===== config.mk =====
export PLATFORM = asap7
export DESIGN_NAME = pack_telemetry
export DESIGN_NICKNAME = d
export VERILOG_FILES = /design/src/rtl/pack_telemetry.sv
export SDC_FILE = /design/constraint.sdc
export NUM_CORES = 1
export LEC_CHECK = 0
export BUFFER_PORTS_ARGS = -buffer_cell BUFx2_ASAP7_75t_R
export CELL_PAD_IN_SITES_DETAIL_PLACEMENT = 1
export CELL_PAD_IN_SITES_GLOBAL_PLACEMENT = 1
export CORE_ASPECT_RATIO = 0.5
export CORE_UTILIZATION = 30
export CORNER = TC
export CTS_BUF_LIST = BUFx8_ASAP7_75t_R
export CTS_CLUSTER_SIZE = 30
export DETAILED_ROUTE_END_ITERATION = 6
export MAX_ROUTING_LAYER = M5
export PLACE_DENSITY_LB_ADDON = 0.2
export SYNTH_ARGS = -nofsm -noshare
export SYNTH_HDL_FRONTEND = slang
export SYNTH_SLANG_ARGS = --single-unit

===== constraint.sdc =====
# times in ps, capacitances in fF
create_clock -name clk -period 353 [get_ports clk]
set_clock_uncertainty 10 [all_clocks]
set_input_delay 0 -clock clk [delete_from_list [all_inputs] [get_ports clk]]
set_output_delay 0 -clock clk [all_outputs]
set_load 2 [all_outputs]

===== src/rtl/pack_telemetry.sv =====
// rtl/pack_telemetry.sv - telemetry word framer onto the 8b10b encoder byte interface
//
// Purpose:
//   Accepts 11-byte telemetry words through a one-deep holding buffer. Each word
//   is serialised as one K character followed by 11 data bytes, LSB byte first.
//   Idle K characters fill the gaps between frames. The idle K also serves as
//   the frame start, so back-to-back words cost exactly 12 symbols each.
//
// Ports:
//   clk        in   link byte clock
//   rst        in   synchronous active-high reset
//   tlm_data   in   telemetry word, byte n = bits [8n+7:8n]
//   tlm_valid  in   word offered this cycle
//   tlm_ready  out  holding buffer empty (registered)
//   tx_en      in   encoder symbol request strobe
//   k_out      out  current symbol is a K character
//   data_out   out  current symbol byte
//   valid_out  out  tx_en delayed by one cycle
//   overflow   out  one-cycle pulse for a word dropped while the buffer was full

module pack_telemetry #(
  parameter int         g_data_width = 11,
  parameter logic [7:0] g_k_char     = 8'hBC
) (
  input  logic                      clk,
  input  logic                      rst,
  input  logic [g_data_width*8-1:0] tlm_data,
  input  logic                      tlm_valid,
  output logic                      tlm_ready,
  input  logic                      tx_en,
  output logic                      k_out,
  output logic [7:0]                data_out,
  output logic                      valid_out,
  output logic                      overflow
);

  // The 4-bit byte index and the frame length only work out for 11 bytes.
  if (g_data_width != 11) begin : g_width_check
    $fatal(1, "pack_telemetry: g_data_width must be 11");
  end

  localparam int         WordBits = g_data_width * 8;
  localparam logic [3:0] IdxLast  = 4'(g_data_width - 1);

  typedef enum logic {
    ST_IDLE = 1'b0,
    ST_DATA = 1'b1
  } state_t;

  state_t              state_q, state_d;
  logic                buf_full_q, buf_full_d;
  logic [WordBits-1:0] buf_q, buf_d;
  logic [WordBits-1:0] shift_q, shift_d;
  logic [3:0]          idx_q, idx_d;
  logic                k_q, k_d;
  logic [7:0]          data_q, data_d;
  logic                valid_q, valid_d;
  logic                ovf_q, ovf_d;

  // Symbol chosen by the FSM for the current cycle (registered on tx_en).
  logic                sym_k;
  logic [7:0]          sym_data;
  logic                load;

  // ---------------------------------------------------------------------------
  // FSM: state register
  // ---------------------------------------------------------------------------
  always_ff @(posedge clk) begin
    if (rst) begin
      state_q <= ST_IDLE;
    end else begin
      state_q <= state_d;
    end
  end

  // ---------------------------------------------------------------------------
  // FSM: next state. Only tx_en cycles advance; a started frame always runs
  // to byte 10 before returning to IDLE.
  // ---------------------------------------------------------------------------
  always_comb begin
    state_d = state_q;
    if (tx_en) begin
      case (state_q)
        ST_IDLE: if (buf_full_q) state_d = ST_DATA;
        ST_DATA: if (idx_q == IdxLast) state_d = ST_IDLE;
        default: state_d = ST_IDLE;
      endcase
    end
  end

  // ---------------------------------------------------------------------------
  // FSM: outputs. IDLE always sends K, including the frame-start K issued in
  // the same symbol slot that moves the buffer into the shift register.
  // ---------------------------------------------------------------------------
  always_comb begin
    sym_k    = 1'b1;
    sym_data = g_k_char;
    load     = 1'b0;
    case (state_q)
      ST_IDLE: begin
        sym_k    = 1'b1;
        sym_data = g_k_char;
        load     = tx_en & buf_full_q;
      end
      ST_DATA: begin
        sym_k    = 1'b0;
        sym_data = shift_q[{idx_q, 3'b000} +: 8];
      end
      default: begin
        sym_k    = 1'b1;
        sym_data = g_k_char;
      end
    endcase
  end

  // ---------------------------------------------------------------------------
  // Datapath next state
  // ---------------------------------------------------------------------------
  always_comb begin
    buf_full_d = buf_full_q;
    buf_d      = buf_q;
    shift_d    = shift_q;
    idx_d      = idx_q;
    k_d        = k_q;
    data_d     = data_q;
    valid_d    = tx_en;
    // A word offered into a full buffer is lost; the buffer keeps its word.
    ovf_d      = tlm_valid & buf_full_q;

    // Transfer needs buf_full=1 and accept needs buf_full=0, so the two
    // updates below never act in the same cycle.
    if (load) begin
      shift_d    = buf_q;
      buf_full_d = 1'b0;
      idx_d      = 4'd0;
    end
    if (tlm_valid && !buf_full_q) begin
      buf_d      = tlm_data;
      buf_full_d = 1'b1;
    end

    if (tx_en && state_q == ST_DATA) begin
      idx_d = (idx_q == IdxLast) ? 4'd0 : idx_q + 4'd1;
    end

    // Symbol outputs hold their last value on cycles without a request.
    if (tx_en) begin
      k_d    = sym_k;
      data_d = sym_data;
    end
  end

  always_ff @(posedge clk) begin
    if (rst) begin
      buf_full_q <= 1'b0;
      buf_q      <= '0;
      shift_q    <= '0;
      idx_q      <= 4'd0;
      k_q        <= 1'b0;
      data_q     <= 8'd0;
      valid_q    <= 1'b0;
      ovf_q      <= 1'b0;
    end else begin
      buf_full_q <= buf_full_d;
      buf_q      <= buf_d;
      shift_q    <= shift_d;
      idx_q      <= idx_d;
      k_q        <= k_d;
      data_q     <= data_d;
      valid_q    <= valid_d;
      ovf_q      <= ovf_d;
    end
  end

  assign tlm_ready = ~buf_full_q;
  assign k_out     = k_q;
  assign data_out  = data_q;
  assign valid_out = valid_q;
  assign overflow  = ovf_q;

endmodule


==> impl_results.md, run 1 <==
- Status: completed
- Cell family with most CP delay: flip-flops
- Die span in x: 30.2 microns
- Setup TNS: 0 ps
- Worst-path fanout max: 100
- CTS HTree Levels: 4
- Worst setup EP type: flip-flop
- PortBufs: 103
- Drt first pass iters: 4
- Final setup fails: 0
- GP Congestion: 0.575
- Area Growth Syn to Fin: 28.8%
- Ys Warns: 1
- Worst slew margin: 35.3%
- Sequential element share of the synthesized area: 47.1%
- PD cells: 9410 nW/um^2
- Gr usage total: 8.81%
- Vias per cell: 6.40
- Via count: 8992
- Share of layout cells above drive strength 1: 55.4%
- Worst hold path class: input pin to flip-flop
- Residual DRC: 0
- CTS tree: built
- Vias in the first global route: 8657
- Die area: 487 sq um
- Core area: 388 sq um
- Critical Path RT: 398 ps
- Final ANT Viol Nets: 0
- # rows: 51
- IO Count: 104
- Post-Route WL: 2780 microns
- Largest net degree at the start of global routing: 131
- Worst R2R Setup Slack: 48 ps
- Post-synth top area share: 47.1%
- Nets: 1356
- Iter 0 DRT Violations: 213
- Startpoint class of the critical path: flip-flop
- Diodes inserted: 0
- Syn_nets: 984
- Crit-path max cell delay: 67 ps
- Clock transition at path regs: 22 ps
- FF+latch count, synth: 193
- Clock sinks: 193
- CP bufs+invs: 2
- Final hold vios: 0
- Total CTS buffers: 17
- Root Driver: BUFx8
- Post-cts sizing count: 0
- Dpl hpwl: 1740 microns
- GR Overflow Total: 0
- Slowest CP cell: DFFHQNx1
- Synth area leaders: DFFHQNx1 (47%), OA211x2 (19%), NAND2x1 (14%)
- Max-Cap Viols: 0
- Achievable Freq: 3280 MHz
- Mapped Cells: 892
- Routed length per placed instance: 1.98 microns
- Die Y: 16.1 microns
- Peak VDD IR: 2.56 mV
- Yosys top cell by area: DFFHQNx1
- Setup ws final: 48.1 ps
- Crit path DAT: 350 ps
- Most common cell after layout, fill and taps aside: BUFx2
- P_leak: 138 nW
- Syn avg cell area: 0.134 sq um
- Later-pin clock latency in the skew report: 67 ps
- Inst Count DP: 1059
- Final Max Slew Viols: 0
- Unique masters post-synth: 22
- Cell Chain, Critical Path: NAND2x1 -> BUFx24 -> NAND2x1 -> OA211x2 -> BUFx2
- Setup Buffers After CTS: 0
- Final worst-path cycle share: 86.4%
- Synthesized area: 119 sq um
- Post-place setup slack: 67.6 ps
- Most frequent cells in the layout: BUFx2 (417), OA211x2 (198), NAND2x1 (194), DFFHQNx1 (192), INVx1 (105)
- Unrepaired setup endpoints after global routing: false
- Crit Path Category: flip-flop to flip-flop
- Starting Density: 30.8%
- Clock buffer depth: 2
- Most numerous cell on the critical path: NAND2x1
- Global-route wire length before repair: 4290 microns
- Final Non-Filler Cells: 1405
- Fin crit period: 305 ps
- Slew @ Worst Pin: 207 ps
per-layer routing:
metal | global-route usage, % | routed length, microns | vias up
M5 | 2.22 | 120 | 0
M4 | 1.80 | 99 | 110
M1 | - | - | 3765
M7 | - | 0 | -
M2 | 16.4 | 1290 | 4867
M6 | - | 0 | 0
M3 | 12.7 | 1270 | 250
cells by family (layout without fill, tap and decap cells):
logic type,count (synthesis),count (layout),synth area share [%]
simple gates,250,250,18.4
buf+inv,183,568,8.98
compound gates,266,266,25.5
flops,193,193,47.1
power by group:
group | switching [W] | internal, W | leakage (nW)
logic | 0.000109 | 0.000158 | 88.9
registers | 0.0000344 | 0.000707 | 43.4
clock network | 0.000254 | 0.000185 | 5.66
final timing paths:
| path | start | endpoint | cells past startpoint |
|---|---|---|---|
| max reg2reg | buf_full_q | buf_q[39] | 5 |
| max | buf_full_q | buf_q[39] | 5 |
| min reg2reg | data_out[6] | data_out[6] | 2 |
| min | tlm_data[68] | buf_q[68] | 5 |
cell usage after synthesis:
master	number
OA211x2	198
NAND2x1	194
DFFHQNx1	193
INVx1	106
BUFx2	68
AO21x1	29
AND2x2	23
OR3x1	14
OA21x2	12
AOI21x1	7
NOR2x1	7
AND3x1	6
BUFx3	6
OA22x2	6
OAI21x1	6
AO221x1	5
AO222x2	3
OR4x1	3
BUFx12f	2
OR2x2	2
AND4x1	1
INVx4	1
cell type report:
class                   instances  area [sq um]
flip-flops and latches        193          56.3
fillers                      2430           234
clock inverters                15          1.56
multi-input cells             516          52.4
well taps                     128          3.73
inverters                     107          4.75
repair buffers                429          32.1
clock buffers                  17          2.97
metrics by stage:
stage | util (%) | hold slack, ps | area, sq um | total power, W
2_1_floorplan | - | -7.43 | 119 | 0.000928
3_3_place_gp | 32.6 | 18.8 | 126 | 0.000966
3_5_place_dp | 32.6 | 18.5 | 126 | 0.000966
4_1_cts | 37.9 | -49.5 | 147 | 0.00144
5_1_grt | 39.6 | -0.0252 | 154 | 0.00149
6_report | 39.6 | 3.78 | 154 | 0.00145
tightest hold or removal path: cells and delay by family:
kind,cells,cell delay (ps)
buf+inv,4,67
compound gates,1,29
what timing repair did:
action,in CTS,in global routing
hold endpoints to repair,105,68
setup endpoints to repair,0,0
hold buffers,219,95
state kept, by name, summed over array words and instances (netlist names):
name	count
valid_out	1
k_out	1
buf_q	88
idx_q	4
data_out	8
overflow	1
shift_q	88
buf_full_q	1
state_q	1
Note: power is estimated with default switching activity, not from simulation.
==> inputs of run 2 (changes only) <==
--- a/config.mk
+++ b/config.mk
@@ -5,6 +5,7 @@
 export SDC_FILE = /design/constraint.sdc
 export NUM_CORES = 1
 export LEC_CHECK = 0
+export ABC_AREA = 1
 export BUFFER_PORTS_ARGS = -buffer_cell BUFx2_ASAP7_75t_R
 export CELL_PAD_IN_SITES_DETAIL_PLACEMENT = 1
 export CELL_PAD_IN_SITES_GLOBAL_PLACEMENT = 1
==> constraint.sdc (replaced) <==
# times in ps, capacitances in fF
create_clock -name clk -period 270 [get_ports clk]
set_clock_uncertainty 10 [all_clocks]
set_input_delay 0 -clock clk [delete_from_list [all_inputs] [get_ports clk]]
set_output_delay 0 -clock clk [all_outputs]
set_load 2 [all_outputs]
==> impl_results.md, run 2 <==
- Status: complete, but fails checks (was completed)
- Failing checks: negative setup slack
- Starting Density: 30.8% (about the same)
- Synth area leaders: DFFHQNx1 (47%), AOI21x1 (12%), OA211x2 (8.8%) (was DFFHQNx1 (47%), OA211x2 (19%), NAND2x1 (14%))
- Iter 0 DRT Violations: 126 (was 213)
- Largest net degree at the start of global routing: 100 (was 131)
- Residual DRC: 0 (unchanged)
- Unrepaired setup endpoints after global routing: true (was false)
- FF+latch count, synth: 193 (unchanged)
- Die area: 486 sq um (was 487 sq um)
- Worst setup EP type: flip-flop (unchanged)
- Die span in x: 30.2 microns (about the same)
- Busiest grt layer: M2 (unchanged)
- Total CTS buffers: 17 (unchanged)
- Clock sinks: 193 (unchanged)
- PD cells: 12200 nW/um^2 (was 9410 nW/um^2)
- Commonest cells in the netlist: DFFHQNx1 (193), AOI21x1 (119), AO21x1 (118) (was OA211x2 (198), NAND2x1 (194), DFFHQNx1 (193))
- Most frequent cells in the layout: BUFx2 (381), DFFHQNx1 (192), AOI21x1 (119), AO21x1 (118) (was BUFx2 (417), OA211x2 (198), NAND2x1 (194), DFFHQNx1 (192), INVx1 (105))
- Vias per cell: 6.44 (was 6.40)
- Diodes inserted: 0 (unchanged)
- Final worst-path cycle share: 101% (was 86.4%)
- Later-pin clock latency in the skew report: 67 ps (about the same)
- P_leak: 135 nW (was 138 nW)
- Syn avg cell area: 0.141 sq um (was 0.134 sq um)
- Ys Warns: 1 (unchanged)
- Max-Cap Viols: 0 (unchanged)
- Gr usage total: 9.08% (was 8.81%)
- Most used DFF post-synth: DFFHQNx1 (unchanged)
- Final setup fails: 5 (was 0)
- Top-count cell post-synth: DFFHQNx1 (was OA211x2)
- Root Driver: BUFx8 (unchanged)
- Achievable Freq: 3670 MHz (was 3280 MHz)
- Synthesized area: 119 sq um (about the same)
- Unique masters post-synth: 31 (was 22)
- Startpoint class of the critical path: flip-flop (unchanged)
- Grt M4 use: 1.71% (was 1.80%)
- Routing usage on M2: 16.5% (was 16.4%)
- Via count: 8716 (was 8992)
- Mapped Cells: 846 (was 892)
- Yosys top cell by area: DFFHQNx1 (unchanged)
- IO Count: 104 (unchanged)
- Crit path DAT: 324 ps (was 350 ps)
- Slew @ Worst Pin: 206 ps (was 207 ps)
- # rows: 51 (unchanged)
- Fin crit period: 273 ps (was 305 ps)
- Grt M3 use: 13.6% (was 12.7%)
- Final hold vios: 0 (unchanged)
- Critical Path RT: 321 ps (was 398 ps)
- Final Non-Filler Cells: 1353 (was 1405)
- Final ANT Viol Nets: 0 (unchanged)
- Core area: 387 sq um (was 388 sq um)
- GR Overflow Total: 0 (unchanged)
- Worst hold path class: input pin to flip-flop (unchanged)
- Sequential element share of the synthesized area: 47.2% (was 47.1%)
- Worst slew margin: 35.5% (was 35.3%)
- Post-Route WL: 2740 microns (was 2780 microns)
- Syn_nets: 938 (was 984)
- Peak VDD IR: 3.74 mV (was 2.56 mV)
- GP Congestion: 0.601 (was 0.575)
- Inst Count DP: 1033 (was 1059)
- Async S/R FF share, synth: 0% (unchanged)
- Crit Path Category: flip-flop to flip-flop (unchanged)
- CTS HTree Levels: 4 (unchanged)
- Dpl hpwl: 1780 microns (was 1740 microns)
- Nets: 1304 (was 1356)
- Area Growth Syn to Fin: 29.6% (was 28.8%)
- Most common cell after layout, fill and taps aside: BUFx2 (unchanged)
- Post-synth top area share: 47.2% (was 47.1%)
- Post-place setup slack: 15.1 ps (was 67.6 ps)
- Die Y: 16.1 microns (about the same)
- Share of layout cells above drive strength 1: 49.1% (was 55.4%)
- Global-route wire length before repair: 4350 microns (was 4290 microns)
- Vias in the first global route: 8820 (was 8657)
- PortBufs: 103 (unchanged)
- Routed length per placed instance: 2.03 microns (was 1.98 microns)
- Final Max Slew Viols: 0 (unchanged)
- Min Hold Slack: 4.49 ps (was 3.78 ps)
- Setup ws final: -2.79 ps (was 48.1 ps)
- Worst-path fanout max: 64 (was 100)
- Clock transition at path regs: 22 ps (about the same)
- Clock buffer depth: 2 (unchanged)
- Drt first pass iters: 3 (was 4)
- CTS tree: built (unchanged)
==> run 2: changes by cell type after synthesis, sizes merged, moves of 31 or more <==
cell	delta
AOI21	+112
OA211	-108
NAND2	-93
AO21	+89
INV	-66
NOR2	+31
==> run 2: per-stage QoR <==
| stage | setup TNS (ps) | area (sq um) | util (%) | power [W] |
|---|---|---|---|---|
| floorplan | 0 | 119 | - | 0.00122 |
| global placement | 0 | 128 | 33.1 | 0.00127 |
| detailed placement | 0 | 128 | 33.1 | 0.00127 |
| CTS | 0 | 148 | 38.3 | 0.00187 |
| global route | -21.6 | 155 | 39.9 | 0.00195 |
| finish | -8.49 | 155 | 39.9 | 0.00189 |
==> run 2: logic make-up (layout without fill, tap and decap cells) <==
logic type	count (synthesis)	count (layout)	synth area share, %
buffers and inverters	116	495	6.94
AO/OA/AOI/OAI	377	377	34.0
AND/OR/NAND/NOR	160	160	11.9
flip-flops	193	193	47.2
==> run 2: worst paths after layout <==
check,cells past startpoint,endpoint,start,slack [ps]
max,4,buf_q[29],buf_full_q,-3
max reg2reg,4,buf_q[29],buf_full_q,-3
min reg2reg,1,shift_q[30],shift_q[30],42
min,5,buf_q[34],tlm_data[34],4
==> run 2: power by group <==
part	switching (W)	leakage, nW	internal [W]
Combinational	0.000154	86.3	0.000199
Clock	0.000316	5.53	0.000248
Sequential	0.0000503	43.4	0.000926
Total	0.000520	135	0.00137
==> run 2: critical path: stages (launching register included) <==
cell	delay [ps]
DFFHQNx1	71
NAND2x2	20
BUFx12f	27
OA211x2	66
BUFx2	21
==> run 2: final cells by class <==
class,instances,area (sq um)
Fill cell,2399,233
Sequential cell,193,56.3
Multi-Input combinational cell,537,55.3
Timing Repair Buffer,422,32.9
Tap cell,128,3.73
Clock buffer,18,3.15
Inverter,41,2.06
Clock inverter,14,1.11
==> run 2: what timing repair did <==
| item | in CTS | in global routing |
|---|---|---|
| endpoints found under the setup margin | 0 | 28 |
| setup buffers | 0 | 8 |
| endpoints found under the hold margin | 112 | 33 |
| hold buffers | 216 | 63 |
| gates resized for setup | 0 | 12 |
==> run 2: metal layers <==
layer | vias to the layer above | wire, microns
M7 | - | 0
M6 | 0 | 0
M5 | 0 | 110
M4 | 102 | 87
M3 | 217 | 1290
M2 | 4751 | 1260
M1 | 3646 | -
